This design was run with a modified .lib file in place of the original IHP SG13G2 PDK's. Gate delays, capacitances and power were changed (see the excerpt below), so these are not the results of the original IHP SG13G2. The PDK's .lef, .gds and wire RC files are unchanged.

[config.mk]
export PLATFORM = ihp-sg13g2
export DESIGN_NAME = jump_field_encoder
export DESIGN_NICKNAME = d
export VERILOG_FILES = /design/src/rtl/mips_pkg.sv /design/src/rtl/jfe_stage.sv /design/src/rtl/jump_field_encoder.sv
export SDC_FILE = /design/constraint.sdc
export NUM_CORES = 1
export LEC_CHECK = 0
export CAP_MARGIN = 20
export CELL_PAD_IN_SITES_DETAIL_PLACEMENT = 2
export CELL_PAD_IN_SITES_GLOBAL_PLACEMENT = 2
export CORE_MARGIN = 25
export CORE_UTILIZATION = 43
export CTS_CLUSTER_SIZE = 6
export DETAILED_ROUTE_END_ITERATION = 12
export DONT_BUFFER_PORTS = 1
export LIB_FILES = /design/modified/sg13g2_stdcell_typ_1p20V_25C.lib
export PLACE_DENSITY = 0.84
export SYNTH_ARGS = -nofsm -noshare
export SYNTH_HDL_FRONTEND = slang
export SYNTH_SLANG_ARGS = --single-unit
[constraint.sdc]
create_clock -name clk -period 1.8 [get_ports clk]
set_clock_uncertainty 0.15 [all_clocks]
set_input_delay 0.09 -clock clk [delete_from_list [all_inputs] [get_ports clk]]
set_output_delay 0.09 -clock clk [all_outputs]
set_load 0.01 [all_outputs]
[src/rtl/mips_pkg.sv]
// Shared MIPS J-type encoding types and helpers.
// Holds the default J/JAL opcodes, the request/response payloads, and the
// pure function that turns a registered request into an encoded response.
package mips_pkg;

  localparam int unsigned ADDR_W     = 32;
  localparam int unsigned INDEX_W    = 26;
  localparam int unsigned OP_W       = 6;
  localparam int unsigned REGION_LSB = 28;

  localparam logic [OP_W-1:0] OP_J_DEFAULT   = 6'b000010;
  localparam logic [OP_W-1:0] OP_JAL_DEFAULT = 6'b000011;

  typedef struct packed {
    logic [ADDR_W-1:0] pc_next;
    logic [ADDR_W-1:0] target;
    logic              link;
  } jfe_req_t;

  typedef struct packed {
    logic [ADDR_W-1:0]  instr;
    logic [INDEX_W-1:0] index;
    logic               err_align;
    logic               err_region;
  } jfe_rsp_t;

  // Recover instr_index and build the full J/JAL word; flags are advisory only.
  function automatic jfe_rsp_t jfe_encode(input jfe_req_t req,
                                          input logic [OP_W-1:0] op_j,
                                          input logic [OP_W-1:0] op_jal);
    jfe_rsp_t rsp;
    rsp.index      = req.target[REGION_LSB-1:2];
    rsp.instr      = {(req.link ? op_jal : op_j), req.target[REGION_LSB-1:2]};
    rsp.err_align  = (req.target[1:0] != 2'b00);
    rsp.err_region = (req.target[ADDR_W-1:REGION_LSB] != req.pc_next[ADDR_W-1:REGION_LSB]);
    return rsp;
  endfunction

endpackage

[src/rtl/jfe_stage.sv]
// Generic valid/ready pipeline register for any payload type T.
// Ports: clk, rst (sync, active-low); upstream in_valid/in_ready_c/in_data;
// downstream out_valid/out_ready/out_data. in_ready_c is combinational from
// state and out_ready only, never from in_valid.
module jfe_stage #(
  parameter type T = logic
) (
  input  logic clk,
  input  logic rst,
  input  logic in_valid,
  output logic in_ready_c,
  input  T     in_data,
  output logic out_valid,
  input  logic out_ready,
  output T     out_data
);

  logic valid_q, valid_d;
  T     data_q,  data_d;

  // Free to load when empty or when the current occupant leaves this cycle.
  assign in_ready_c = !valid_q || out_ready;

  always_comb begin
    valid_d = valid_q;
    data_d  = data_q;
    if (in_ready_c) begin
      valid_d = in_valid;
      if (in_valid) begin
        data_d = in_data;
      end
    end
  end

  always_ff @(posedge clk) begin
    if (!rst) begin
      valid_q <= 1'b0;
      data_q  <= '0;
    end else begin
      valid_q <= valid_d;
      data_q  <= data_d;
    end
  end

  assign out_valid = valid_q;
  assign out_data  = data_q;

endmodule

[src/rtl/jump_field_encoder.sv]
// Converts an absolute jump target back into a MIPS J-type instr_index and
// the full J/JAL word, flagging misaligned or out-of-region targets.
// Ports: clk, rst (sync, active-low); in_valid/in_ready with pc_next, target,
// link; out_valid/out_ready with index, instr, err_align, err_region;
// clr_cnt clears err_count, a saturating count of erroneous output handshakes.
module jump_field_encoder
  import mips_pkg::*;
#(
  parameter int unsigned     CNT_W  = 16,
  parameter logic [OP_W-1:0] OP_J   = OP_J_DEFAULT,
  parameter logic [OP_W-1:0] OP_JAL = OP_JAL_DEFAULT
) (
  input  logic               clk,
  input  logic               rst,
  input  logic               in_valid,
  output logic               in_ready,
  input  logic [ADDR_W-1:0]  pc_next,
  input  logic [ADDR_W-1:0]  target,
  input  logic               link,
  output logic               out_valid,
  input  logic               out_ready,
  output logic [INDEX_W-1:0] index,
  output logic [ADDR_W-1:0]  instr,
  output logic               err_align,
  output logic               err_region,
  input  logic               clr_cnt,
  output logic [CNT_W-1:0]   err_count
);

  jfe_req_t req_c;
  jfe_req_t s1_data;
  jfe_rsp_t rsp_c;
  jfe_rsp_t s2_data;
  logic     s1_valid;
  logic     s2_ready_c;

  assign req_c = '{pc_next: pc_next, target: target, link: link};

  // S1: capture the raw request.
  jfe_stage #(.T(jfe_req_t)) u_s1 (
    .clk        (clk),
    .rst        (rst),
    .in_valid   (in_valid),
    .in_ready_c (in_ready),
    .in_data    (req_c),
    .out_valid  (s1_valid),
    .out_ready  (s2_ready_c),
    .out_data   (s1_data)
  );

  assign rsp_c = jfe_encode(s1_data, OP_J, OP_JAL);

  // S2: capture the encoded response; all outputs come straight from here.
  jfe_stage #(.T(jfe_rsp_t)) u_s2 (
    .clk        (clk),
    .rst        (rst),
    .in_valid   (s1_valid),
    .in_ready_c (s2_ready_c),
    .in_data    (rsp_c),
    .out_valid  (out_valid),
    .out_ready  (out_ready),
    .out_data   (s2_data)
  );

  assign index      = s2_data.index;
  assign instr      = s2_data.instr;
  assign err_align  = s2_data.err_align;
  assign err_region = s2_data.err_region;

  // Saturating error counter; clear beats a coincident increment.
  logic [CNT_W-1:0] cnt_q, cnt_d;

  always_comb begin
    cnt_d = cnt_q;
    if (clr_cnt) begin
      cnt_d = '0;
    end else if (out_valid && out_ready && (s2_data.err_align || s2_data.err_region)
                 && (cnt_q != {CNT_W{1'b1}})) begin
      cnt_d = cnt_q + CNT_W'(1);
    end
  end

  always_ff @(posedge clk) begin
    if (!rst) begin
      cnt_q <= '0;
    end else begin
      cnt_q <= cnt_d;
    end
  end

  assign err_count = cnt_q;

endmodule

[ihp-sg13g2_excerpts/config.mk]
# Some lines of ihp-sg13g2/config.mk
# The design's config.mk overrides what is set with ?=.
export DONT_USE_CELLS += \
sg13g2_lgcp_1 \
sg13g2_sighold \
sg13g2_slgcp_1 \
sg13g2_dfrbp_2
export MIN_ROUTING_LAYER    ?= Metal2
export MAX_ROUTING_LAYER    ?= Metal5
[ihp-sg13g2_excerpts/tech.lef]
# Some lines of ihp-sg13g2/lef/sg13g2_tech.lef
LAYER Metal1
  TYPE ROUTING ;
  DIRECTION HORIZONTAL ;
  PITCH 0.42 ;
  WIDTH 0.16 ;
END Metal1
LAYER Metal2
  TYPE ROUTING ;
  DIRECTION VERTICAL ;
  PITCH 0.48 ;
  WIDTH 0.20 ;
END Metal2
LAYER Metal3
  TYPE ROUTING ;
  DIRECTION HORIZONTAL ;
  PITCH 0.42 ;
  WIDTH 0.20 ;
END Metal3
LAYER Metal4
  TYPE ROUTING ;
  DIRECTION VERTICAL ;
  PITCH 0.48 ;
  WIDTH 0.20 ;
END Metal4
LAYER Metal5
  TYPE ROUTING ;
  DIRECTION HORIZONTAL ;
  PITCH 0.42 ;
  WIDTH 0.20 ;
END Metal5
# Some lines of ihp-sg13g2/lef/sg13g2_stdcell.lef
SITE CoreSite
  CLASS CORE ;
  SIZE 0.48 BY 3.78 ;
END CoreSite
[ihp-sg13g2_excerpts/setRC.tcl]
# Some lines of ihp-sg13g2/setRC.tcl
# kohm/um and pF/um, for estimates until the routed wires are extracted.
set_layer_rc -layer Metal2 -resistance 2.53519E-03 -capacitance 1.69121E-04
set_layer_rc -layer Metal3 -resistance 1.54329E-03 -capacitance 1.82832E-04
set_layer_rc -layer Metal4 -resistance 6.31424E-04 -capacitance 1.66454E-04
set_layer_rc -layer Metal5 -resistance 6.84051E-04 -capacitance 8.57431E-05
set_wire_rc -signal -resistance 2.07259E-03 -capacitance 1.73072E-04
set_wire_rc -clock -resistance 2.48603E-03 -capacitance 1.44812E-04
[ihp-sg13g2_excerpts/modified/cells.lib]
/* modified .lib: these are not the original PDK's values */
/* Excerpt of the modified library that the flow read. Cells: for some kinds of gate, the type with
   the most instances after synthesis of the first run. It also covers part of the worst setup path
   after synthesis of the first run. Delay tables are given for some arcs of that path, cut to the
   rows and columns near its slews and loads. Of an arc's conditions, only those that set its delay
   on the path are kept. The other tables are samples, cut to their first index points. Other cells,
   attributes and tables are omitted. */
/* /design/modified/sg13g2_stdcell_typ_1p20V_25C.lib (modified) */
library (sg13g2_stdcell_typ_1p20V_25C) {
  delay_model : table_lookup;
  capacitive_load_unit (1,pf);
  leakage_power_unit : "1pW";
  time_unit : "1ns";
  voltage_unit : "1V";
  input_threshold_pct_fall : 50;
  input_threshold_pct_rise : 50;
  nom_voltage : 1.2;
  output_threshold_pct_fall : 50;
  output_threshold_pct_rise : 50;
  slew_lower_threshold_pct_fall : 20;
  slew_lower_threshold_pct_rise : 20;
  slew_upper_threshold_pct_fall : 80;
  slew_upper_threshold_pct_rise : 80;
  power_lut_template (POWER_7x7ds1) {
    variable_1 : input_transition_time;
    variable_2 : total_output_net_capacitance;
  }
  lu_table_template (TIMING_DELAY_7x7ds1) {
    variable_1 : input_net_transition;
    variable_2 : total_output_net_capacitance;
  }
  power_lut_template (passive_POWER_7x1ds1) {
    variable_1 : input_transition_time;
  }
  cell (sg13g2_a21oi_1) {
    area : 9.072;
    cell_leakage_power : 84.713;
    pin (Y) {
      direction : "output";
      function : "!((A1*A2)+B1)";
      timing () {
        related_pin : "A1";
        timing_sense : negative_unate;
        timing_type : combinational;
        cell_rise (TIMING_DELAY_7x7ds1) {
          index_1 ("0.0186, 0.0966, 0.174");
          index_2 ("0.001, 0.0234");
          values ( \
            "0.0342444, 0.130453", \
            "0.0530329, 0.154148", \
            "0.0633177, 0.17407" \
          );
        }
      }
    }
    pin (A1) {
      direction : "input";
      capacitance : 0.00328517;
      rise_capacitance : 0.00325465;
      fall_capacitance : 0.00331569;
    }
    pin (A2) {
      direction : "input";
      capacitance : 0.00332394;
      rise_capacitance : 0.00337444;
      fall_capacitance : 0.00327344;
    }
    pin (B1) {
      direction : "input";
      capacitance : 0.00313734;
      rise_capacitance : 0.00321419;
      fall_capacitance : 0.00306049;
    }
  }
  cell (sg13g2_and2_1) {
    area : 9.072;
    cell_leakage_power : 173.389;
    pin (X) {
      direction : "output";
      function : "(A*B)";
      timing () {
        related_pin : "A";
        timing_sense : positive_unate;
        timing_type : combinational;
        cell_rise (TIMING_DELAY_7x7ds1) {
          index_1 ("0.0186, 0.0966, 0.174");
          index_2 ("0.001, 0.0234");
          values ( \
            "0.0444193, 0.0905049", \
            "0.0659864, 0.112724", \
            "0.0801394, 0.127431" \
          );
        }
      }
    }
    pin (A) {
      direction : "input";
      capacitance : 0.00205947;
      rise_capacitance : 0.00206094;
      fall_capacitance : 0.002058;
    }
    pin (B) {
      direction : "input";
      capacitance : 0.00205426;
      rise_capacitance : 0.0020975;
      fall_capacitance : 0.00201102;
    }
  }
  cell (sg13g2_buf_1) {
    area : 7.2576;
    cell_leakage_power : 82.7377;
    pin (X) {
      direction : "output";
      function : "A";
    }
    pin (A) {
      direction : "input";
      capacitance : 0.00242183;
      rise_capacitance : 0.00245322;
      fall_capacitance : 0.00239043;
    }
  }
  cell (sg13g2_buf_4) {
    area : 14.5152;
    pin (X) {
      direction : "output";
      function : "A";
      timing () {
        related_pin : "A";
        timing_sense : positive_unate;
        timing_type : combinational;
        cell_fall (TIMING_DELAY_7x7ds1) {
          index_1 ("0.0186, 0.0966");
          index_2 ("0.001, 0.0936, 0.156");
          values ( \
            "0.057449, 0.116514, 0.149094", \
            "0.0918575, 0.151851, 0.184575" \
          );
        }
      }
    }
    pin (A) {
      direction : "input";
      capacitance : 0.0039613;
      rise_capacitance : 0.00412934;
      fall_capacitance : 0.00379327;
    }
  }
  cell (sg13g2_dfrbpq_1) {
    area : 48.9888;
    cell_leakage_power : 541.147;
    pin (Q) {
      direction : "output";
      function : "IQ";
      timing () {
        related_pin : "CLK";
        timing_sense : non_unate;
        timing_type : rising_edge;
        cell_rise (TIMING_DELAY_7x7ds1) {
          index_1 ("0.0186, 0.0966");
          index_2 ("0.001, 0.0234, 0.039");
          values ( \
            "0.157875, 0.223772, 0.267521", \
            "0.195822, 0.262299, 0.306165" \
          );
        }
      }
    }
    pin (CLK) {
      direction : "input";
      capacitance : 0.00240962;
      rise_capacitance : 0.00258333;
      fall_capacitance : 0.00220696;
      internal_power () {
        rise_power (passive_POWER_7x1ds1) {
          index_1 ("0.0186, 0.0966");
          values ( \
            "0.0131457, 0.012686" \
          );
        }
      }
    }
    pin (D) {
      direction : "input";
      capacitance : 0.00123507;
      rise_capacitance : 0.00122629;
      fall_capacitance : 0.00124386;
    }
    pin (RESET_B) {
      direction : "input";
      capacitance : 0.00442539;
      rise_capacitance : 0.00443403;
      fall_capacitance : 0.00441819;
    }
    ff (IQ,IQN) {
      clear : "RESET_B'";
      clocked_on : "CLK";
      next_state : "D";
    }
  }
  cell (sg13g2_inv_1) {
    area : 5.4432;
    cell_leakage_power : 71.1936;
    pin (Y) {
      direction : "output";
      function : "!(A)";
      timing () {
        related_pin : "A";
        timing_sense : negative_unate;
        timing_type : combinational;
        cell_rise (TIMING_DELAY_7x7ds1) {
          index_1 ("0.0186, 0.0966");
          index_2 ("0.001, 0.0234, 0.039");
          values ( \
            "0.0217986, 0.0899907, 0.135825", \
            "0.0422234, 0.135022, 0.182683" \
          );
        }
      }
    }
    pin (A) {
      direction : "input";
      capacitance : 0.00286745;
      rise_capacitance : 0.0029192;
      fall_capacitance : 0.00281571;
    }
  }
  cell (sg13g2_mux2_1) {
    area : 18.144;
    cell_leakage_power : 327.631;
    pin (X) {
      direction : "output";
      function : "(!S*A0)+(S*A1)";
      timing () {
        related_pin : "S";
        timing_sense : negative_unate;
        timing_type : combinational;
        when : "(A0 * !A1)";
        cell_fall (TIMING_DELAY_7x7ds1) {
          index_1 ("0.0186, 0.0966, 0.174");
          index_2 ("0.001, 0.0234");
          values ( \
            "0.0956388, 0.141232", \
            "0.118674, 0.164218", \
            "0.133354, 0.178816" \
          );
        }
      }
      internal_power () {
        related_pin : "S";
        rise_power (POWER_7x7ds1) {
          index_1 ("0.0186, 0.0966");
          index_2 ("0.001, 0.0234");
          values ( \
            "0.012889, 0.0134295", \
            "0.0127593, 0.0132724" \
          );
        }
      }
    }
    pin (A0) {
      direction : "input";
      capacitance : 0.00205761;
      rise_capacitance : 0.00208903;
      fall_capacitance : 0.00202618;
    }
    pin (A1) {
      direction : "input";
      capacitance : 0.00213461;
      rise_capacitance : 0.00216591;
      fall_capacitance : 0.00210332;
    }
    pin (S) {
      direction : "input";
      capacitance : 0.00373723;
      rise_capacitance : 0.00377148;
      fall_capacitance : 0.00370298;
    }
  }
  cell (sg13g2_nand2_1) {
    area : 7.2576;
    cell_leakage_power : 75.5584;
    pin (Y) {
      direction : "output";
      function : "!(A*B)";
      internal_power () {
        related_pin : "B";
        rise_power (POWER_7x7ds1) {
          index_1 ("0.0186, 0.0966");
          index_2 ("0.001, 0.0234, 0.039");
          values ( \
            "0.00270459, 0.00290915, 0.00287493", \
            "0.00249308, 0.00272041, 0.00272762" \
          );
        }
      }
    }
    pin (A) {
      direction : "input";
      capacitance : 0.00210673;
      rise_capacitance : 0.00213718;
      fall_capacitance : 0.00207628;
    }
    pin (B) {
      direction : "input";
      capacitance : 0.00217403;
      rise_capacitance : 0.0022601;
      fall_capacitance : 0.00208795;
    }
  }
  cell (sg13g2_nand3_1) {
    area : 9.072;
    pin (Y) {
      direction : "output";
      function : "!(A*B*C)";
      timing () {
        related_pin : "A";
        timing_sense : negative_unate;
        timing_type : combinational;
        cell_fall (TIMING_DELAY_7x7ds1) {
          index_1 ("0.0966, 0.174");
          index_2 ("0.001, 0.0234");
          values ( \
            "0.0388755, 0.121565", \
            "0.0479546, 0.141304" \
          );
        }
      }
    }
    pin (A) {
      direction : "input";
      capacitance : 0.00210223;
      rise_capacitance : 0.00212849;
      fall_capacitance : 0.00207597;
    }
    pin (B) {
      direction : "input";
      capacitance : 0.00219693;
      rise_capacitance : 0.00227388;
      fall_capacitance : 0.00211997;
    }
    pin (C) {
      direction : "input";
      capacitance : 0.00217479;
      rise_capacitance : 0.00226318;
      fall_capacitance : 0.00208641;
    }
  }
  cell (sg13g2_nor2_1) {
    area : 7.2576;
    cell_leakage_power : 56.388;
    pin (Y) {
      direction : "output";
      function : "!(A+B)";
    }
    pin (A) {
      direction : "input";
      capacitance : 0.00261498;
      rise_capacitance : 0.00259047;
      fall_capacitance : 0.00263949;
    }
    pin (B) {
      direction : "input";
      capacitance : 0.00251039;
      rise_capacitance : 0.00257378;
      fall_capacitance : 0.00244699;
    }
  }
  cell (sg13g2_nor4_2) {
    area : 21.7728;
    pin (Y) {
      direction : "output";
      function : "!(A+B+C+D)";
      timing () {
        related_pin : "A";
        timing_sense : negative_unate;
        timing_type : combinational;
        cell_rise (TIMING_DELAY_7x7ds1) {
          index_1 ("0.0186, 0.0966");
          index_2 ("0.001, 0.0468");
          values ( \
            "0.0767308, 0.266419", \
            "0.0942954, 0.284363" \
          );
        }
      }
    }
    pin (A) {
      direction : "input";
      capacitance : 0.00495264;
      rise_capacitance : 0.00489542;
      fall_capacitance : 0.00500984;
    }
    pin (B) {
      direction : "input";
      capacitance : 0.00491676;
      rise_capacitance : 0.00490184;
      fall_capacitance : 0.00493167;
    }
    pin (C) {
      direction : "input";
      capacitance : 0.00487797;
      rise_capacitance : 0.00490213;
      fall_capacitance : 0.00485381;
    }
    pin (D) {
      direction : "input";
      capacitance : 0.00475921;
      rise_capacitance : 0.00491806;
      fall_capacitance : 0.00460036;
    }
  }
  cell (sg13g2_o21ai_1) {
    area : 9.072;
    cell_leakage_power : 165.898;
    pin (Y) {
      direction : "output";
      function : "!((A1+A2)*B1)";
      timing () {
        related_pin : "A1";
        timing_sense : negative_unate;
        timing_type : combinational;
        cell_rise (TIMING_DELAY_7x7ds1) {
          index_1 ("0.0186, 0.0966, 0.174");
          index_2 ("0.001, 0.0234");
          values ( \
            "0.0588205, 0.196792", \
            "0.0839065, 0.225308", \
            "0.100218, 0.249713" \
          );
        }
      }
    }
    pin (A1) {
      direction : "input";
      capacitance : 0.00279839;
      rise_capacitance : 0.00287527;
      fall_capacitance : 0.0027215;
    }
    pin (A2) {
      direction : "input";
      capacitance : 0.0027727;
      rise_capacitance : 0.00292786;
      fall_capacitance : 0.00261754;
    }
    pin (B1) {
      direction : "input";
      capacitance : 0.00266399;
      rise_capacitance : 0.00273868;
      fall_capacitance : 0.0025893;
    }
  }
  cell (sg13g2_or3_1) {
    area : 12.7008;
    cell_leakage_power : 101.196;
    pin (X) {
      direction : "output";
      function : "(A+B+C)";
      timing () {
        related_pin : "A";
        timing_sense : positive_unate;
        timing_type : combinational;
        cell_rise (TIMING_DELAY_7x7ds1) {
          index_1 ("0.0186, 0.0966");
          index_2 ("0.001, 0.0234");
          values ( \
            "0.0374427, 0.0766743", \
            "0.0611564, 0.100617" \
          );
        }
      }
    }
    pin (A) {
      direction : "input";
      capacitance : 0.00204944;
      rise_capacitance : 0.0020578;
      fall_capacitance : 0.00204109;
    }
    pin (B) {
      direction : "input";
      capacitance : 0.00199683;
      rise_capacitance : 0.00202586;
      fall_capacitance : 0.0019678;
    }
    pin (C) {
      direction : "input";
      capacitance : 0.00189843;
      rise_capacitance : 0.00197452;
      fall_capacitance : 0.00182236;
    }
  }
  cell (sg13g2_tiehi) {
    area : 7.2576;
    cell_leakage_power : 70.26;
    pin (L_HI) {
      direction : "output";
      function : "1";
    }
  }
  cell (sg13g2_xor2_1) {
    area : 14.5152;
    cell_leakage_power : 219.932;
    pin (X) {
      direction : "output";
      function : "(A^B)";
      timing () {
        related_pin : "A";
        timing_sense : non_unate;
        timing_type : combinational;
        cell_rise (TIMING_DELAY_7x7ds1) {
          index_1 ("0.0186, 0.0966, 0.174");
          index_2 ("0.001, 0.0234, 0.039");
          values ( \
            "0.0499173, 0.162067, 0.238878", \
            "0.0742387, 0.190202, 0.267263", \
            "0.0891225, 0.213886, 0.291592" \
          );
        }
      }
    }
    pin (A) {
      direction : "input";
      capacitance : 0.00608999;
      rise_capacitance : 0.00616247;
      fall_capacitance : 0.00601749;
    }
    pin (B) {
      direction : "input";
      capacitance : 0.00544375;
      rise_capacitance : 0.00552978;
      fall_capacitance : 0.00535772;
    }
  }
}
Results with the modified .lib:
-- Word-level counts from Yosys, hierarchy flattened
Cells that the tools add are included.
- flip-flop bits (word level): 143
- output and inout port bits: 78
- word-level logic and storage cells: 27
- add/subtract/negate cells: 1
- equality and inequality tests: 2
- multiplexer cells: 1
- bitwise logic cells: 1
- reduce and logical (&&, ||, !) cells: 12
- operator list (cell ; count):
    $add 16x1->16 const B ; 1
    $ne 16x16->1 const B ; 1
    $ne 4x4->1 ; 1
    $reduce_and 2->1 ; 2
    $logic_and 1x1->1 ; 3
    $logic_or 1x1->1 ; 3
    $logic_not 1->1 ; 2
    $reduce_bool 2->1 ; 1
    $reduce_or 2->1 ; 1
    $mux 1 ; 1
    $not 1->1 ; 1

-- Longest topological paths before layout
Gate-level depths: netlist of the first run.
- depth after elaboration: 4
- mapped depth: 6

-- By module
From an unflattened synthesis of the first run, not the netlist that was laid out.
- cells, all modules: 699
- area, all modules: 12457.7 um2
- by module, submodules not included (module ; instances ; cells each ; area each (um2) ; seq. area each (um2)):
    jfe_stage at u_s1 ; 1 ; 303 ; 5452.3 ; 3233.3
    jfe_stage at u_s2 ; 1 ; 279 ; 5196.4 ; 2988.3
    jump_field_encoder ; 1 ; 117 ; 1809.0 ; 783.8

-- Least setup slack after synthesis of the first run
OpenSTA, ideal clock, no wires.
- path kind: register to register
- from: register cnt_q[4], in the netlist err_count[4]
- to: register cnt_q[7], in the netlist err_count[7]
- setup time: 119 ps
- arrival time: 714 ps
- slack: 817 ps
- stages on the path, launching flop included: 6
- period minus slack after synthesis: 983 ps
- path through: dfrbpq_1 nand3_1 buf_4 nor4_2 nor2b_2 mux2_1
- cells in the longest elaborated chain, start to end: 2
- elaborated cells between the ends (all ways): 3
- classes of those cells: 1 x add/sub; 1 x eq/ne; 1 x reduce/logical
- RTL lines (what ; line ; text):
    start, declared ; jump_field_encoder.sv:71 ; logic [CNT_W-1:0] cnt_q, cnt_d;
    start signal, assigned ; jump_field_encoder.sv:87 ; cnt_q <= cnt_d;
    branches (longest 2 deep; another with $add 16x1->16) ; n/a ;
Several ways; the timed one is not identified.
A chain may end at the register's enable or synchronous reset.

-- Final worst setup path of the first run
- from: register u_s2.valid_q, in the netlist u_s2.out_valid
- to: register u_s1.data_q, in the netlist u_s1.out_data[27]
- cells in the longest elaborated chain, start to end: 4
- RTL lines (what ; line ; text):
    start, declared ; jfe_stage.sv:18 ; logic valid_q, valid_d;
    start signal, assigned ; jfe_stage.sv:40 ; valid_q <= valid_d;
    $logic_not 1->1 ; jfe_stage.sv:22 ; assign in_ready_c = !valid_q || out_ready;
    $logic_or 1x1->1 (2 in a row) ; jfe_stage.sv:22 ;
    via in_ready ; jump_field_encoder.sv:16 ; output logic in_ready,
    $reduce_and 2->1 (no source line) ; n/a ;
    end signal, assigned ; jfe_stage.sv:41 ; data_q <= data_d;
    end, declared ; jfe_stage.sv:19 ; T data_q, data_d;
The timed path passes the listed nets, and every way through them passes these cells.

-- Cells and area after synthesis of the first run, for the excerpt's cell types
- cells by type (cell ; count ; area of all instances (um2)):
    dfrbpq_1 ; 85 ; 4164.0
    nand2_1 ; 61 ; 442.7
    and2_1 ; 46 ; 417.3
    buf_1 ; 44 ; 319.3
    mux2_1 ; 42 ; 762.0
    a21oi_1 ; 37 ; 335.7
    nor2_1 ; 12 ; 87.1
    nand3_1 ; 11 ; 99.8
    inv_1 ; 5 ; 27.2
    xor2_1 ; 4 ; 58.1
    buf_4 ; 2 ; 29.0
    o21ai_1 ; 2 ; 18.1
    nor4_2 ; 1 ; 21.8
    or3_1 ; 1 ; 12.7
    tiehi ; 1 ; 7.3
    types not in the excerpt (13) ; 42 ; 491.7
    total ; 396 ; 7293.9

-- Slew, load and delay along the worst setup path after synthesis of the first run
OpenSTA, ideal clock, no wires.
- path kind: register to register
- launch clock arrival: 0.0000 ns
- arc by arc (cell ; pins ; transitions ; input slew (ns) ; load capacitance (pF) ; cell delay (ns)):
    dfrbpq_1 ; CLK->Q ; rise->rise ; 0.0000 ; 0.0236 ; 0.2151
    nand3_1 ; A->Y ; rise->fall ; 0.1049 ; 0.0038 ; 0.0503
    buf_4 ; A->X ; fall->fall ; 0.0394 ; 0.0154 ; 0.0758
    nor4_2 ; A->Y ; fall->rise ; 0.0254 ; 0.0218 ; 0.1645
    nor2b_2 ; B_N->Y ; rise->rise ; 0.1677 ; 0.0064 ; 0.1075
    mux2_1 ; S->X ; rise->fall ; 0.0329 ; 0.0012 ; 0.1004
- arrival time: 0.7135 ns
- data required time: 1.5307 ns
- slack: 0.8172 ns

Results with the modified .lib:
==> results of run 1 <==
[state kept, by name, indices dropped and copies added, names as in the netlist]
register and flops:
u_s1.out_data 37, u_s2.out_data 30, err_count 16, u_s1.out_valid 1, u_s2.out_valid 1
[worst max-delay path by stage]
stage          slack (ns)  depth (start not counted)            from           endpoint
5_1_grt              0.18                          6  u_s2.out_valid  u_s1.out_data[27]
3_5_place_dp         0.59                          5  u_s2.out_valid  u_s1.out_data[13]
6_report             0.27                          6  u_s2.out_valid  u_s1.out_data[27]
2_1_floorplan        0.82                          5    err_count[4]       err_count[7]
4_1_cts              0.25                          5             rst  u_s2.out_data[16]
3_3_place_gp         0.61                          5  u_s2.out_valid  u_s1.out_data[13]
[cells by family (layout without fill, tap and decap cells)]
group                     count (synthesis)  after routing
xor gates and xnor gates                  4              4
other                                     2             89
AOI/OAI and AO/OA                        40             40
muxes                                    42             42
and+or+nand+nor                         169            169
buffers and inverters                    54            103
DFF                                      85             85
[where the power goes]
part	total (uW)	internal, uW	switching (uW)
sequential	3180	3140	37.0
combinational	286	174	111
clock	1380	899	479
[worst max-delay path: cells and delay by family (launching register included)]
| kind | cells | cell delay [ns] |
|---|---|---|
| buffers and inverters | 2 | 0.54 |
| AND/OR/NAND/NOR | 3 | 0.32 |
| flip-flops | 1 | 0.26 |
| multiplexers | 1 | 0.14 |
[cell type report]
type | count | area [um2] | area share, %
Sequential cell | 85 | 4160 | 47.0
Multi-Input combinational cell | 255 | 2670 | 30.1
Timing Repair Buffer | 70 | 889 | 10.0
Tie cell | 89 | 646 | 7.28
Clock buffer | 28 | 472 | 5.32
Inverter | 5 | 27.2 | 0.307
[routing by layer]
layer,GRT usage (%),share of wire (%)
Metal2,18.4,60
Metal5,0,0
Metal3,9.48,40
Metal4,0,0.081
[stage by stage]
stage	cells	instance area, um2	total power [uW]	worst slack [ns]	hold WS, ns
floorplan	483	7930	3380	0.817	0.0321
global placement	454	7650	3390	0.607	0.0231
detailed placement	454	7650	3400	0.590	0.0217
CTS	524	8810	4860	0.253	0.0341
global route	532	8870	4980	0.178	0.0678
finish	532	8870	4840	0.273	0.0352
[layout by cell type (no fill, tap or decap)]
| master | n |
|---|---|
| mux2_1 | 42 |
| and2_1 | 46 |
| nor2b_2 | 1 |
| a21oi_1 | 37 |
| and3_1 | 1 |
| o21ai_1 | 2 |
| xor2_1 | 4 |
| buf_8 | 16 |
| or3_1 | 1 |
| nand3b_1 | 4 |
| and4_1 | 4 |
| dfrbpq_1 | 85 |
| nor2_1 | 12 |
| buf_4 | 1 |
| nor3_1 | 9 |
| nor4_1 | 6 |
| dlygate4sd3_1 | 42 |
| nand2b_1 | 3 |
| tiehi | 85 |
| tielo | 4 |
| a221oi_1 | 1 |
| or2_1 | 1 |
| inv_1 | 5 |
| nand3_1 | 11 |
| nand2_1 | 61 |
| buf_1 | 39 |
| nor2b_1 | 3 |
| nor4_2 | 1 |
| nand4_1 | 5 |
[timing repair]
item                                    in CTS  in global routing
endpoints found under the setup margin       0                  0
hold buffers                                42                  0
hold endpoints to repair                    77                  0
==> results.md, run 1 <==
- Share of cells above drive strength 1: 3.57%
- Status: finished, violations left
- Initial DRC Count: 140
- Top post-synthesis cells by area: dfrbpq_1 57%, mux2_1 10%, nand2_1 6.1%, and2_1 5.7%, a21oi_1 4.6%
- ANT cells: 0
- Arrival @ worst endpoint: 1.57 ns
- Metal4 WL post-DR: 13 um
- Maximum VDD drop: 25200 uV
- Reg2Reg Launch Point: u_s2.out_valid
- Routed Antenna Nets: 0
- # IOs: 148
- Final #Nets: 593
- Pin count of the biggest net entering global routing: 44
- Actual slew at the worst max-slew pin: 0.189 ns
- Clock Tree Root: buf_4
- WP data required: 1.84 ns
- DPL Wire Length: 11.5 mm
- # rows: 34
- MaxCap Viol Count: 0
- Simple-Gate Fraction of Synth Area: 20.3%
- Die Ht: 180 um
- PortBufs: 0
- Worst Setup End Kind: register
- Crit path max fanout: 8
- Vias/cell: 5.47
- Largest family of logic cells by synthesized area: simple AND/OR/NAND/NOR gates
- CP max stage cell: dlygate4sd3_1
- Post-Synthesis Cells: 396
- R2R Setup Slk: 0.27 ns
- Htree depth: 4
- RSZ-0062 raised after global routing: no
- Clk Latency, worst-skew pair: 0.31 ns
- Reg-to-Reg End: u_s1.out_data[27]
- Final Cycle Share: 84.8%
- Vias in the first global route: 3228
- Most common cell in the netlist: dfrbpq_1
- Synth Warn #: 1
- Total Routing Usage GR: 6.71%
- Failing checks: fanout limit
- Drt pass-1 iters: 4
- Synthesis-to-layout area growth: 21.6%
- Metal2 Wirelength: 9.62 mm
- Detailed Route WL: 16.1 mm
- Pleak: 0.614 uW
- Startpoint of the worst hold path: in_valid
- R2R cell count: 6
- Worst Hold Depth: 4
- Hold endpoint: u_s1.out_data[31]
- Worst-path clk slew: 0.03 ns
- Initial antenna violation count: 0
- Grt total ovfl: 0
- Setup tns final: 0 ns
- Xor and xnor fraction of the mapped netlist area: 0.796%
- # Taps: 0
- Post-synth top cells: 85 x dfrbpq_1, 61 x nand2_1, 46 x and2_1
- Filler cells: 986
- Max Slew Vio Count: 0
- Complex-gate fraction of the synthesized area: 5.05%
- GP Congestion: 0.486
- PwrDens: 546 mW/mm2
- Via count: 2908
- CTS Buf Count: 17
- Utilization after layout: 53.2%
- Initial core utilization: 43.8%
- Fin crit period: 1.53 ns
- Setup Buffers After CTS: 0
- Synth Register Bits: 85
- Hold Crit Class: in -> reg
- Sink Count: 85
- Synth area leader: dfrbpq_1
- Die area: 0.0325 mm2
- Area share of the largest cell type after synthesis: 57.1%
- Post-synthesis mux area share: 10.4%
- Max-fanout violation count: 1
- CTS tree: done
- F_max: 0.655 GHz
- DRC Markers: 0
- Kind of critical path: reg -> reg
- Chip Width: 180 um
- Core area: 0.0167 mm2
- Worst Setup Start Kind: register
- Resized cells post-CTS: 0
- WL/cell: 30.2 um
- Post-synthesis sequential area ratio: 57.1%
- Syn_area_per_cell: 18.4 um2
- First-pass GRT wire length: 24.4 mm
- Clock buffer depth: 2
- Synth Flop Type: dfrbpq_1
- Max incr delay on CP: 0.34 ns
- Netlist cell types: 28
- Final Hold Fails: 0
- Synth Cell Area: 0.00729 mm2
- CP cell instances: nand3b_1 -> nand2_1 -> buf_1 -> mux2_1 -> and2_1 -> dlygate4sd3_1
- Metal3 routed WL: 6.43 mm
- Relative slew margins: 92.5%
- # setup viols final: 0
Note: power is estimated with default switching activity, not from simulation.
==> run 2, diff against run 1 <==
--- a/config.mk
+++ b/config.mk
@@ -9,12 +9,12 @@
 export CELL_PAD_IN_SITES_DETAIL_PLACEMENT = 2
 export CELL_PAD_IN_SITES_GLOBAL_PLACEMENT = 2
 export CORE_MARGIN = 25
-export CORE_UTILIZATION = 43
+export CORE_UTILIZATION = 40
 export CTS_CLUSTER_SIZE = 6
 export DETAILED_ROUTE_END_ITERATION = 12
 export DONT_BUFFER_PORTS = 1
 export LIB_FILES = /design/modified/sg13g2_stdcell_typ_1p20V_25C.lib
-export PLACE_DENSITY = 0.84
+export PLACE_DENSITY = 0.78
 export SYNTH_ARGS = -nofsm -noshare
 export SYNTH_HDL_FRONTEND = slang
 export SYNTH_SLANG_ARGS = --single-unit
==> constraint.sdc (replaced) <==
create_clock -name clk -period 1.6 [get_ports clk]
set_clock_uncertainty 0.15 [all_clocks]
set_input_delay 0.08 -clock clk [delete_from_list [all_inputs] [get_ports clk]]
set_output_delay 0.08 -clock clk [all_outputs]
set_load 0.01 [all_outputs]
Results with the modified .lib:
==> run 2 against run 1 <==
Compared with the run above: the flow still finishes with violations (fanout limit); cell count increased by 1.5%; first-iteration DRC count shrank 15%; maximum frequency is 2.8% higher; global-route usage shrank 0.29 points; core utilization is 2.7 points lower; clock power rose by 14%; final area grew 1.4%; die area rose by 5.4%; wire length decreased by 0.30%; critical path depth is the same; largest cell class unchanged.
==> results.md, run 2 (synthesis results as in run 1) <==
- Metal2 Wirelength: 9.42 mm (-2.0%)
- WL/cell: 29.7 um (-1.8%)
- Dpl cells: 456 (+0.44%)
- RSZ-0062 raised after global routing: no
- Clock buffer depth: 2 (unchanged)
- DRC Markers: 0 (unchanged)
- CP cell instances: nand3b_1 -> nand2_1 -> buf_1 -> mux2_1 -> and2_1 -> dlygate4sd3_1
- Number of flip-flops in the largest register: 37 (unchanged)
- Most frequent cells in the layout: 85 x dfrbpq_1, 85 x tiehi, 61 x nand2_1, 49 x dlygate4sd3_1, 46 x and2_1
- Drt pass-1 iters: 4 (unchanged)
- DPL Wire Length: 11.4 mm (-1.4%)
- Final Cycle Share: 92.8% (+8.0 points)
- Clock Tree Root: buf_4
- MaxCap Viol Count: 0 (unchanged)
- Relative slew margins: 92.1% (-0.38 points)
- Failing checks: fanout limit
- Initial DRC Count: 119 (-15%)
- Share of cells above drive strength 1: 3.52% (-0.053 points)
- Vias in the first global route: 3214 (-0.43%)
- Sink Count: 85 (unchanged)
- PwrDens: 610 mW/mm2 (+12%)
- Worst Setup End Kind: register
- Grt total ovfl: 0 (unchanged)
- Initial core utilization: 41.0% (-2.8 points)
- ANT cells: 0 (unchanged)
- # setup viols final: 0 (unchanged)
- GP Congestion: 0.509 (+4.9%)
- Maximum VDD drop: 7810 uV (-69%)
- Fin crit period: 1.48 ns (-0.0419 ns)
- Max Slew Vio Count: 0 (unchanged)
- Synthesis-to-layout area growth: 23.2%
- Die area: 0.0342 mm2 (+5.4%)
- F_max: 0.673 GHz (+2.8%)
- Metal3 routed WL: 6.59 mm (+2.5%)
- Crit path max fanout: 7 (-1)
- CTS tree: done
- Vias/cell: 5.33 (-2.5%)
- Metal4 WL post-DR: 5 um (-62%)
- Initial antenna violation count: 0 (unchanged)
- First-pass GRT wire length: 24.0 mm (-1.6%)
- Final #Nets: 601 (+1.3%)
- Htree depth: 4 (unchanged)
- Core area: 0.0178 mm2 (+6.8%)
- CP max stage cell: dlygate4sd3_1
- # rows: 35 (+2.9%)
- Worst Setup Start Kind: register
- # IOs: 148 (unchanged)
- Hold Crit Class: in -> reg
- Setup tns final: 0 ns (unchanged)
- Arrival @ worst endpoint: 1.54 ns (-0.03 ns)
- Worst-path clk slew: 0.03 ns (about the same)
- Non-Filler Instances: 540 (+1.5%)
- # Taps: 0 (unchanged)
- Filler cells: 1091 (+11%)
- Final Hold Fails: 0 (unchanged)
- Max-fanout violation count: 1 (unchanged)
- WP data required: 1.65 ns (-0.19 ns)
- Die Ht: 185 um (+2.7%)
- Pleak: 0.689 uW (+12%)
- Detailed Route WL: 16.0 mm (-0.30%)
- Resized cells post-CTS: 0 (unchanged)
- Worst Hold Depth: 4 (unchanged)
- CTS Buf Count: 17 (unchanged)
- Max incr delay on CP: 0.33 ns (about the same)
- Pin count of the biggest net entering global routing: 44 (unchanged)
- Chip Width: 185 um (+2.7%)
- Total Routing Usage GR: 6.42% (-0.29 points)
- Routed Antenna Nets: 0 (unchanged)
- Total Power: 5480 uW (+13%)
- Clk Latency, worst-skew pair: 0.32 ns (about the same)
- Actual slew at the worst max-slew pin: 0.199 ns (+0.00951 ns)
- Hold Worst Slack: 0.0409 ns (+0.00567 ns)
- R2R cell count: 6 (unchanged)
- Status: finished, violations left
- Via count: 2877 (-1.1%)
- Kind of critical path: reg -> reg
- PortBufs: 0 (unchanged)
-- run 2: cell count changes in the layout (fill, tap and decap cells not counted) --
cell,change
dlygate4sd3_1,+7
buf_1,+1
-- run 2: path summary, 6_finish.rpt --
path,slack (ns),start,end
hold reg to reg,0.11,u_s1.out_data[27],u_s2.out_data[26]
hold / removal,0.04,in_valid,u_s1.out_data[27]
setup reg to reg,0.12,u_s2.out_valid,u_s1.out_data[24]
setup / recovery,0.12,u_s2.out_valid,u_s1.out_data[24]
-- run 2: what timing repair did --
item                      CTS  global route
setup buffers               0             0
hold endpoints to repair   82             0
hold buffers               49             0
-- run 2: worst max-delay path: cells and delay by family, from the launching register on --
family,cells,cell delay (ns)
flip-flops,1,0.26
multiplexers,1,0.13
AND/OR/NAND/NOR,3,0.34
buffers and inverters,2,0.50
-- run 2: area by class of cell --
cell class              count  area, um2  area share, %
flip-flops and latches     85       4160           46.3
multi-input cells         255       2670           29.7
repair buffers             78       1010           11.2
tie cells                  89        646           7.19
clock buffers              28        472           5.25
inverters                   5       27.2          0.303
-- run 2: report_power, final --
part | internal, uW | switching, uW
Combinational | 215 | 125
Clock | 1010 | 559
Sequential | 3530 | 41.1
Total | 4760 | 725
-- run 2: layer usage --
layer | vias up | share of wire [%] | global-route usage [%]
Metal1 | 1567 | - | -
Metal2 | 1308 | 59 | 17.3
Metal3 | 2 | 41 | 9.29
Metal4 | 0 | 0.031 | 0
Metal5 | - | 0 | 0
-- run 2: per-stage QoR --
step / instance area, um2 / utilization [%] / worst slack (ns)
after floorplan: 7930 / - / 0.617
after global placement: 7670 / 43.1 / 0.274
after detailed placement: 7670 / 43.1 / 0.266
after CTS: 8940 / 50.3 / 0.0800
after global routing: 8990 / 50.6 / 0.0253
final: 8990 / 50.6 / 0.115
==> run 3, diff against run 2 <==
--- a/config.mk
+++ b/config.mk
@@ -5,16 +5,18 @@
 export SDC_FILE = /design/constraint.sdc
 export NUM_CORES = 1
 export LEC_CHECK = 0
+export ABC_AREA = 1
 export CAP_MARGIN = 20
 export CELL_PAD_IN_SITES_DETAIL_PLACEMENT = 2
 export CELL_PAD_IN_SITES_GLOBAL_PLACEMENT = 2
 export CORE_MARGIN = 25
-export CORE_UTILIZATION = 40
+export CORE_UTILIZATION = 38
 export CTS_CLUSTER_SIZE = 6
 export DETAILED_ROUTE_END_ITERATION = 12
 export DONT_BUFFER_PORTS = 1
 export LIB_FILES = /design/modified/sg13g2_stdcell_typ_1p20V_25C.lib
 export PLACE_DENSITY = 0.78
+export SLEW_MARGIN = 20
 export SYNTH_ARGS = -nofsm -noshare
 export SYNTH_HDL_FRONTEND = slang
 export SYNTH_SLANG_ARGS = --single-unit
Results with the modified .lib:
==> run 3 against run 2 <==
Compared with the run above: flip-flop and latch count unchanged; global-route usage increased by 0.20 points; sequential share of layout area decreased by 1.3 points; die area increased by 4.3%; clock-buffer cell count unchanged; highest routed layer unchanged; clock power about the same; combinational power increased by 5%; final area increased by 3.0%; largest power group unchanged; area after synthesis increased by 0.57%; setup slack got worse by 0.0053 ns; the run still ends with fanout limit unresolved; core utilization decreased by 1.4 points.
==> results.md, run 3 <==
- Via count: 3259 (+13%)
- CTS tree: done
- Most frequent cells in the layout: 85 x tiehi, 84 x dfrbpq_1, 69 x o21ai_1, 68 x a21oi_1, 62 x dlygate4sd3_1
- Number of flip-flops in the largest register: 37 (unchanged)
- Synth Warn #: 1 (unchanged)
- Worst Hold Depth: 3 (-1)
- Most common cell in the netlist: dfrbpq_1
- WL/cell: 28.0 um (-5.6%)
- Synth Cell Area: 0.00734 mm2 (+0.57%)
- Synth Register Bits: 85 (unchanged)
- Vias/cell: 5.22 (-2.0%)
- Clock Tree Root: buf_4
- Vias in the first global route: 3607 (+12%)
- Top post-synthesis cells by area: dfrbpq_1 57%, o21ai_1 8.5%, a21oi_1 8.4%, inv_1 4.6%, nand2_1 4.3%
- Area share of the largest cell type after synthesis: 56.8% (-0.32 points)
- Netlist cell types: 26 (-7.1%)
- ANT cells: 0 (unchanged)
- R2R Setup Slk: 0.11 ns (about the same)
- Initial DRC Count: 159 (+34%)
- DRC Markers: 0 (unchanged)
- Post-Synthesis Cells: 464 (+17%)
- Worst-path clk slew: 0.03 ns (about the same)
- Sink Count: 85 (unchanged)
- Post-synth top cells: 85 x dfrbpq_1, 69 x o21ai_1, 68 x a21oi_1
- GP Congestion: 0.503 (-1.3%)
- First-pass GRT wire length: 26.6 mm (+11%)
- Hold Crit Class: in -> reg
- # setup viols final: 0 (unchanged)
- Filler cells: 1209 (+11%)
- F_max: 0.671 GHz (-0.36%)
- Hold Worst Slack: 0.0243 ns (-0.0166 ns)
- Final Instance Area: 0.00926 mm2 (+3.0%)
- Initial antenna violation count: 0 (unchanged)
- Total Routing Usage GR: 6.62% (+0.20 points)
- # IOs: 148 (unchanged)
- Commonest non-fill, non-tap cell in the layout: tiehi
- Final #Nets: 685 (+14%)
- Final Cycle Share: 93.1% (+0.33 points)
- PortBufs: 0 (unchanged)
- Failing checks: fanout limit
- DPL Wire Length: 11.7 mm (+3.0%)
- Metal3 usage: 9.06% (-0.23 points)
- R2R cell count: 8 (+2)
- Area after DPL: 0.00770 mm2 (+0.40%)
- Maximum VDD drop: 5690 uV (-27%)
- Setup tns final: 0 ns (unchanged)
- Synthesis-to-layout area growth: 26.2%
- # Taps: 0 (unchanged)
- Max-fanout violation count: 1 (unchanged)
- Worst Setup Start Kind: register
- Final Hold Fails: 0 (unchanged)
- Synth area leader: dfrbpq_1
- PwrDens: 606 mW/mm2 (-0.73%)
- Kind of critical path: reg -> reg
- Drt pass-1 iters: 4 (unchanged)
- Startpoint of the worst hold path: rst
- # rows: 36 (+2.9%)
- Routed Antenna Nets: 0 (unchanged)
- Die area: 0.0357 mm2 (+4.3%)
- Core area: 0.0188 mm2 (+5.8%)
- Setup Buffers After CTS: 0 (unchanged)
- Die Ht: 189 um (+2.1%)
- Status: finished, violations left
- Syn_area_per_cell: 15.8 um2 (-14%)
- Utilization after layout: 49.2% (-1.4 points)
- Clock buffer depth: 2 (unchanged)
- Worst Setup End Kind: register
- Hold endpoint: u_s2.out_data[9]
- WP data required: 1.65 ns (about the same)
- Actual slew at the worst max-slew pin: 0.210 ns (+0.0110 ns)
- MaxCap Viol Count: 0 (unchanged)
- Grt Metal4 use: 0.0495% (+0.049 points)
- Max Slew Vio Count: 0 (unchanged)
- Reg2Reg Launch Point: u_s2.out_valid
- Chip Width: 189 um (+2.1%)
- Grt total ovfl: 0 (unchanged)
- Arrival @ worst endpoint: 1.54 ns (about the same)
- Initial core utilization: 39.0% (-2.0 points)
- Relative slew margins: 91.6% (-0.44 points)
- Detailed Route WL: 17.5 mm (+9.1%)
- Metal2 Track Usage GR: 18.4% (+1.1 points)
- Crit path max fanout: 8 (+1)
- Htree depth: 4 (unchanged)
- Synth Flop Type: dfrbpq_1
- Pleak: 0.739 uW (+7.1%)
- Pin count of the biggest net entering global routing: 47 (+6.8%)
- Top Usage Layer GRT: Metal2
- Fin crit period: 1.49 ns (+0.00533 ns)
- CTS Buf Count: 17 (unchanged)
- Reg-to-Reg End: u_s2.out_data[15]
- Clk Latency, worst-skew pair: 0.31 ns (about the same)
- RSZ-0062 raised after global routing: no
- Share of cells above drive strength 1: 8.01% (+4.5 points)
- Post-synthesis sequential area ratio: 56.8% (-0.32 points)
==> run 3: cell count changes after synthesis, sizes merged, moves of 13 or more <==
cell and change:
o21ai +67, inv +64, and2 -46, mux2 -42
a21oi +31, nor2 +14, nand2 -13
==> run 3: cells by family after synthesis <==
family	count (synthesis)	share of synthesized area, %
other	2	0.198
flip-flops	85	56.8
AO/OA/AOI/OAI	137	16.9
buffers and inverters	126	12.4
AND/OR/NAND/NOR	108	12.5
XOR/XNOR	6	1.19
==> run 3: worst max-delay path by stage <==
stage                     cells after the start           endpoint  slack [ns]           start
after detailed placement                     10  u_s1.out_data[22]        0.23  u_s2.out_valid
after global routing                          8  u_s2.out_data[15]      0.0008  u_s2.out_valid
final                                         8  u_s2.out_data[15]        0.11  u_s2.out_valid
after floorplan                              11       err_count[3]        0.59    err_count[2]
after CTS                                     6       err_count[1]        0.01             rst
after global placement                       10  u_s1.out_data[22]        0.28  u_s2.out_valid
==> run 3: repair_timing <==
action                     4_1_cts  5_1_grt
setup endpoints to repair        0       17
hold buffers                    62        0
gates resized for setup          0        8
hold endpoints to repair        85        0
==> run 3: worst max-delay path: stages, from the launching register on <==
cell and delay (ns):
dfrbpq_2 0.21, inv_1 0.04, nor2_1 0.04, nor2_1 0.07, buf_1 0.19, buf_2 0.17, o21ai_1 0.08, dlygate4sd3_1 0.38
a21oi_1 0.05
==> run 3: final cells by class <==
class                           count  area, um2  area share, %
Clock buffer                       28        472           5.10
Timing Repair Buffer              102       1330           14.4
Inverter                           69        390           4.21
Sequential cell                    85       4170           45.0
Multi-Input combinational cell    251       2250           24.3
Tie cell                           89        646           6.98
==> run 3: routing by layer <==
layer   vias up  routed length (um)  share of wire, %
Metal5        -                   0                 0
Metal4        0                 128              0.73
Metal3       19                6480                37
Metal2     1480               10900                62
Metal1     1760                   -                 -
==> run 3: where the power goes <==
group	internal (uW)	total, uW	switching [uW]
logic	192	357	165
clock network	1010	1590	572
registers	3590	3660	73.6
total	4790	5600	811
==> run 3: metrics by stage <==
stage	total power (uW)	setup WS, ns	cells
after floorplan	3870	0.593	551
after global placement	3880	0.277	526
after detailed placement	3890	0.229	526
after CTS	5620	0.0113	616
after global routing	5790	0.000752	624
final	5600	0.110	624
